## src/rtl/delay_pipe_credit_fifo_if.sv

```systemverilog
// Handshake bundle for the credit-managed receive buffer: issue credit, pipe push and consumer pop.
// The slave modport is the buffer; the master modport is the issuer/pipe/consumer side.
interface delay_pipe_credit_fifo_if #(
    parameter int W = 32,
    parameter int D = 8
);
    logic                       iss_vld;
    logic                       iss_rdy;
    logic [W-1:0]               pipe_dat;
    logic                       pipe_vld;
    logic [W-1:0]               out_dat;
    logic                       out_vld;
    logic                       out_rdy;
    logic [$clog2(D+1)-1:0]     credits_r;
    logic                       err_r;

    modport master (
        output iss_vld, pipe_dat, pipe_vld, out_rdy,
        input  iss_rdy, out_dat, out_vld, credits_r, err_r
    );

    modport slave (
        input  iss_vld, pipe_dat, pipe_vld, out_rdy,
        output iss_rdy, out_dat, out_vld, credits_r, err_r
    );
endinterface

```

## src/rtl/delay_pipe_credit_fifo.sv

```systemverilog
// Receive FIFO behind a no-backpressure delay pipe; credits gate issue into the pipe
// and return one at a time as the consumer pops words.
module delay_pipe_credit_fifo #(
    parameter int W = 32,
    parameter int D = 8
) (
    input logic                     clk,
    input logic                     rst,
    delay_pipe_credit_fifo_if.slave bus
);
    localparam int            CW    = $clog2(D + 1);
    localparam int            PW    = (D > 1) ? $clog2(D) : 1;
    localparam logic [CW-1:0] D_CNT = CW'(D);
    localparam logic [PW-1:0] LAST  = PW'(D - 1);

    logic [CW-1:0] cnt_q, cnt_d;
    logic [CW-1:0] occ_q, occ_d;
    logic [PW-1:0] rd_q, rd_d;
    logic [PW-1:0] wr_q, wr_d;
    logic          err_q, err_d;
    logic [W-1:0]  mem_q [D];
    logic [W-1:0]  mem_d [D];

    logic iss;
    logic pop;
    logic full;
    logic push_ok;

    // Depth need not be a power of two, so pointers wrap explicitly.
    function automatic logic [PW-1:0] next_ptr(input logic [PW-1:0] p);
        return (p == LAST) ? '0 : p + 1'b1;
    endfunction

    always_comb begin
        iss     = bus.iss_vld & (cnt_q != '0);
        pop     = (occ_q != '0) & bus.out_rdy;
        full    = (occ_q == D_CNT);
        // At full a simultaneous pop frees the slot the write lands in.
        push_ok = bus.pipe_vld & (~full | pop);

        cnt_d = cnt_q;
        if (iss && !pop) begin
            cnt_d = cnt_q - 1'b1;
        end else if (pop && !iss) begin
            cnt_d = cnt_q + 1'b1;
        end

        occ_d = occ_q;
        if (push_ok && !pop) begin
            occ_d = occ_q + 1'b1;
        end else if (pop && !push_ok) begin
            occ_d = occ_q - 1'b1;
        end

        wr_d  = push_ok ? next_ptr(wr_q) : wr_q;
        rd_d  = pop ? next_ptr(rd_q) : rd_q;
        err_d = err_q | (bus.iss_vld & (cnt_q == '0)) | (bus.pipe_vld & full & ~pop);

        mem_d = mem_q;
        if (push_ok) begin
            mem_d[wr_q] = bus.pipe_dat;
        end
    end

    always_ff @(posedge clk) begin
        if (rst) begin
            cnt_q <= D_CNT;
            occ_q <= '0;
            rd_q  <= '0;
            wr_q  <= '0;
            err_q <= 1'b0;
        end else begin
            cnt_q <= cnt_d;
            occ_q <= occ_d;
            rd_q  <= rd_d;
            wr_q  <= wr_d;
            err_q <= err_d;
        end
    end

    // Storage needs no reset; out_dat is only meaningful while out_vld is high.
    always_ff @(posedge clk) begin
        mem_q <= mem_d;
    end

    assign bus.iss_rdy   = (cnt_q != '0);
    assign bus.out_vld   = (occ_q != '0);
    assign bus.out_dat   = mem_q[rd_q];
    assign bus.credits_r = cnt_q;
    assign bus.err_r     = err_q;
endmodule

```

## src/flat_wrapper.sv

```systemverilog
// flat-port wrapper written by rule: the top's interface ports become plain ports
module delay_pipe_credit_fifo_flat 
#(
    parameter int W = 32,
    parameter int D = 8
)
  (clk, rst, bus_iss_vld, bus_pipe_dat, bus_pipe_vld, bus_out_rdy, bus_iss_rdy, bus_out_dat, bus_out_vld, bus_credits_r, bus_err_r);
  delay_pipe_credit_fifo_if #(.W(W), .D(D)) bus_i ();
  input logic clk;
  input logic rst;
  input wire logic [$bits(bus_i.iss_vld)-1:0] bus_iss_vld;
  input wire logic [$bits(bus_i.pipe_dat)-1:0] bus_pipe_dat;
  input wire logic [$bits(bus_i.pipe_vld)-1:0] bus_pipe_vld;
  input wire logic [$bits(bus_i.out_rdy)-1:0] bus_out_rdy;
  output wire logic [$bits(bus_i.iss_rdy)-1:0] bus_iss_rdy;
  output wire logic [$bits(bus_i.out_dat)-1:0] bus_out_dat;
  output wire logic [$bits(bus_i.out_vld)-1:0] bus_out_vld;
  output wire logic [$bits(bus_i.credits_r)-1:0] bus_credits_r;
  output wire logic [$bits(bus_i.err_r)-1:0] bus_err_r;
  assign bus_i.iss_vld = bus_iss_vld;
  assign bus_i.pipe_dat = bus_pipe_dat;
  assign bus_i.pipe_vld = bus_pipe_vld;
  assign bus_i.out_rdy = bus_out_rdy;
  assign bus_iss_rdy = bus_i.iss_rdy;
  assign bus_out_dat = bus_i.out_dat;
  assign bus_out_vld = bus_i.out_vld;
  assign bus_credits_r = bus_i.credits_r;
  assign bus_err_r = bus_i.err_r;
  delay_pipe_credit_fifo #(.W(W), .D(D)) u_core (.clk(clk), .rst(rst), .bus(bus_i));
endmodule
```

## config.mk

```make
export PLATFORM = ihp-sg13g2
export DESIGN_NAME = delay_pipe_credit_fifo_flat
export DESIGN_NICKNAME = d
export VERILOG_FILES = /design/src/rtl/delay_pipe_credit_fifo_if.sv /design/src/rtl/delay_pipe_credit_fifo.sv /design/src/flat_wrapper.sv
export SDC_FILE = /design/constraint.sdc
export NUM_CORES = 1
export LEC_CHECK = 0
export BUFFER_PORTS_ARGS = -buffer_cell sg13g2_buf_4
export CAP_MARGIN = 15
export CORE_ASPECT_RATIO = 0.75
export CORE_MARGIN = 22
export CORE_UTILIZATION = 42
export CTS_BUF_LIST = sg13g2_buf_8
export DETAILED_ROUTE_END_ITERATION = 10
export HOLD_SLACK_MARGIN = 0.12
export PLACE_DENSITY_LB_ADDON = 0.05
export SLEW_MARGIN = 30
export SYNTH_ARGS = -nofsm -noshare
export SYNTH_HDL_FRONTEND = slang
export SYNTH_SLANG_ARGS = --single-unit
```

## constraint.sdc

```tcl
create_clock -name clk -period 3.55 [get_ports clk]
set_input_delay 0.355 -clock clk [delete_from_list [all_inputs] [get_ports clk]]
set_output_delay 0.355 -clock clk [all_outputs]
set_load 0.005 [all_outputs]
```

* After elaboration in Yosys (flattened, before gate mapping)
Index checks and enable logic that the tools add are counted.
** Operators by class
- Add/sub/neg operators :: 6
- Magnitude comparators :: 3
- Equality and inequality tests :: 3
- Multiplexer cells :: 12
- Bitwise gates (word level) :: 13
- Reduce and logical (&&, ||, !) cells :: 13
** Operator list (count)
- $bwmux 256 :: 1
- $bmux 32 s3 :: 1
- $demux 32 s3 :: 1
- $mux 32 :: 3
- $mux 4 :: 4
- $add 4x1->4 const B :: 2
- $ge 4x4->1 const B :: 2
- $not 3->4 :: 2
- $reduce_bool 4->1 :: 2
- $sub 4x1->4 const B :: 2
- $add 3x1->3 const B :: 2
- $and 1x1->1 :: 6
- $eq 3x3->1 const B :: 2
- $mux 3 :: 2
- $logic_and 1x1->1 :: 5
- $eq 4x4->1 const B :: 1
- $logic_not 4->1 :: 1
- $lt 4x1->1 const B :: 1
- $reduce_bool 2->1 :: 2
- $logic_not 1->1 :: 3
- $or 1x1->1 :: 3
- $not 1->1 :: 2
** Word-level totals
- Register bits after elaboration :: 271
- Output and inout port bits :: 39
- Logic and storage cells :: 63

* Logic depth before layout (Yosys ltp)
- Depth after elaboration :: 8
- Depth in mapped cells :: 8
- Gate-level depth less buffers :: 5

* Least setup slack after synthesis
Ideal clock, no wire load.
- Path type :: register to output
- Start :: reg u_core.rd_q[0]
- End :: out bus_out_dat[10]
- Data arrival time :: 1064 ps
- Data required time :: 3195 ps
- Slack :: 2131 ps
- Stages on the path, launching flop included :: 6
- Buffers on the path :: 3
- Cells stage by stage :: dfrbpq_1 -> buf_1 -> buf_2 -> buf_2 -> mux4_1 -> mux2_1
** On the way
- Longest elaborated chain between the ends :: 4
** RTL lines
- from (decl) :: RTL line delay_pipe_credit_fifo.sv:18 : logic [PW-1:0] rd_q, rd_d;
- from (signal assigned) :: RTL line delay_pipe_credit_fifo.sv:75 : rd_q <= rd_d;
- $not 3->4 (not written as such) :: RTL line delay_pipe_credit_fifo.sv:88 : assign bus.out_dat = mem_q[rd_q];
- $bmux 32 s3 :: RTL line delay_pipe_credit_fifo.sv:88
- $mux 32 (not written as such) (2 in series) :: RTL line delay_pipe_credit_fifo.sv:88
- to (decl) :: RTL line flat_wrapper.sv:16 : output wire logic [$bits(bus_i.out_dat)-1:0] bus_out_dat;
Every way passes these cells. The select of a mux whose other input is x is not followed.

* Final worst setup path
- Start :: reg u_core.rd_q[1]
- End :: out bus_out_dat[15]
Same word-level chain as after synthesis.

==> results by group <==
Timing
  – Fin crit period: approximately 2300 ps
  – Actual slew at the worst max-slew pin: 587 ps
  – WHS: 235 ps
  – Final setup margin: roughly 1300 ps
  – Max-fanout violation count: 0
  – Fin crit share: 63.4%
  – Final setup fails: 0
  – Setup TNS: 0 ps
  – RSZ-0062 raised after global routing: false
  – Slew Limit Headroom: ~77%
  – Pins Over Slew Limit: 0
  – Clk_skew: 6.35 ps
  – Final Hold Vio Count: 0
  – Max Clk Rate: 0.444 GHz

Synth
  – Top cell type by total area after synthesis: dfrbpq_1
  – Yosys top cell area share: 57.7%
  – Post-synthesis mux area share: 33.3%
  – YS warnings: 1
  – Main combinational cell family by area after synthesis: multiplexers
  – Compound-Gate Fraction of Synth Area: less than 1%
  – Yosys reg bits: 271
  – Syn Area/Cell: between 20 and 30 um2
  – Mapped Cells: 811
  – Synth top cells by count: 288 x mux2_1, 271 x dfrbpq_1, 64 x mux4_1, 59 x buf_1, 24 x buf_8
  – Simple-gate portion of the synthesized area: 2.67%
  – Main flop type after synthesis: dfrbpq_1
  – Synthesized area: 23000 um2
  – Unique masters post-synth: 32
  – Xor/xnor share of the synthesized area: 0.315%
  – Main area contributors after synthesis: dfrbpq_1 58%, mux2_1 23%, mux4_1 11%, buf_8 2.5%, buf_1 1.9%
  – Most frequent cell after synthesis: mux2_1
  – Register area share after synthesis: 57.7%

Drt
  – DRT Wirelength: 37200 um
  – Metal4 Wirelength: 84 um
  – Post-DRT Antenna Nets: 0
  – Violation count after the first detailed-routing iteration: between 150 and 200
  – Metal3 wire len: 18400 um
  – DR vias: 6736
  – Drt wl/cell: between 30 and 40 um
  – Wire length on Metal2: about 19000 um
  – Max Used Layer: Metal5
  – Drt pass-1 iters: 4
  – Vias per cell: 5.73
  – Drt drc: 0

Floorplanning
  – Full die area: 77600 um2
  – Initial core utilization: 42.6%
  – TAP cells: 0
  – Die X: about 310 um
  – Number of cell rows: between 50 and 60
  – Die height: 247 um
  – Core area: 54000 um2
  – # IOs: 76

Global routing
  – Initial antenna violation count: 0
  – GRT overflow: 0
  – Gr usage total: 6.36%
  – Vias in the first global route: 7739
  – Largest net degree at the start of global routing: 9
  – First-pass GRT wire length: 57300 um

Layout
  – Layout fillers: between 2000 and 3000
  – Storage cell area: 13300 um2
  – Layout net count: between 1000 and 1500
  – Share of cells above drive strength 1: 11.3%
  – N_diodes: 0
  – P&R area growth vs syn: 15.4%
  – Final instance area: 26600 um2
  – Area taken by multi-input logic gates: 8560 um2

Pwr
  – Peak VDD IR: 3.50 mV
  – Tot Pwr: 7.68 mW
  – Power per cell area: 289 nW/um2
  – Leak: 1880 nW

CTS
  – Post-cts resize count: 0
  – Reg clk slew, reported paths: 30 ps
  – Hold-fix buffers at CTS: 0
  – Clk Latency, worst-skew pair: 280 ps
  – Setup Buffers After CTS: 0
  – Total CTS buffers: 43
  – CTS tree: built
  – Root Buffer: buf_8
  – CTS max path bufs: 3
  – Sink Count: 271
  – H-tree lvl count: 3

Worst setup path
  – Critical path type: flip-flop to output pin
  – Worst EP arrival: 1900 ps
  – Critical path required time: between 3000 and 4000 ps
  – CP max FO: 8
  – Worst setup EP type: output pin
  – Critical path launch point type: flip-flop

Place
  – IO buf count: 75
  – Worst slack, placed: 1390 ps
  – DP Area: about 25000 um2
  – Routability cong.: 0.482
  – Detailed Place HPWL: 27200 um

Job
  – Max-cap violations: 0

Hold path
  – Hold/Removal Path Class: input port to flip-flop

Run status
  – Status: finished, final reports clean
## layer usage
metal   track usage (%)  vias to the layer above
Metal1                -                     3706
Metal2             14.0                     3006
Metal3             11.6                       20
Metal4                0                        4
Metal5                0                        -
## worst max-delay path, cell delays in order (launching register included)
cell      delay, ps
dfrbpq_1        340
buf_2           240
buf_1           250
buf_1           310
mux4_1          250
mux2_1          140
buf_4            80
## power breakdown
part / internal [mW] / switching [mW]
Clock: 1.02 / 0.776
Sequential: 4.76 / 0.172
Combinational: 0.642 / 0.310
Total: 6.42 / 1.26
## registers in the layout, indices dropped and copies added (netlist names)
register and flops:
u_core.mem_q 256, u_core.rd_q 3, u_core.wr_q 3, u_core.occ_q 4, u_core.bus.err_r 1, u_core.bus.credits_r 4
## worst paths after layout
path | from | end | slack [ps] | depth (start not counted)
worst min-delay path | rst | u_core.occ_q[3] | 240 | 2
worst min register to register | u_core.bus.err_r | u_core.bus.err_r | 310 | 2
worst max-delay path | u_core.rd_q[1] | bus_out_dat[15] | 1300 | 6
worst max register to register | u_core.occ_q[0] | u_core.mem_q[55] | 1610 | 7
## cell families (layout without fill, tap and decap cells)
| kind of cell | after synthesis | in the layout |
|---|---|---|
| xor+xnor | 5 | 5 |
| mux | 352 | 352 |
| simple gates | 62 | 62 |
| flops | 271 | 271 |
| compound gates | 20 | 20 |
| other cells | 1 | 271 |
| buf+inv | 100 | 195 |
## per-stage QoR
stage	cells	utilization (%)
3_3_place_gp	1126	47.0
5_1_grt	1176	49.1
6_report	1176	49.1
2_1_floorplan	1081	-
3_5_place_dp	1126	47.0
4_1_cts	1176	49.1
## cell usage in the layout (no fill, tap or decap)
cell type,n
mux2_1,288
dfrbpq_1,271
tiehi,271
buf_4,75
mux4_1,64
buf_1,64
buf_8,49
nor2_1,10
nand3_1,9
a21oi_1,9
nand2_1,7
nand2b_1,6
nor3_1,5
inv_1,4
nor3_2,4
o21ai_1,4
or4_1,3
and3_1,3
nand4_1,3
xor2_1,3
or2_1,3
nor2b_1,3
a22oi_1,3
a221oi_1,3
buf_2,3
nand3b_1,2
xnor2_1,2
nor4_1,1
nand2b_2,1
or4_2,1
and2_1,1
a21o_1,1
## area by class of cell
class                           instances  share of cell area (%)
Inverter                                3                  0.0615
Clock inverter                          1                  0.0205
Multi-Input combinational cell        439                    32.2
Timing Repair Buffer                  142                    5.95
Tie cell                              271                    7.41
Sequential cell                       271                    50.0
Clock buffer                           49                    4.35
Power figures use the tool's default switching activity.
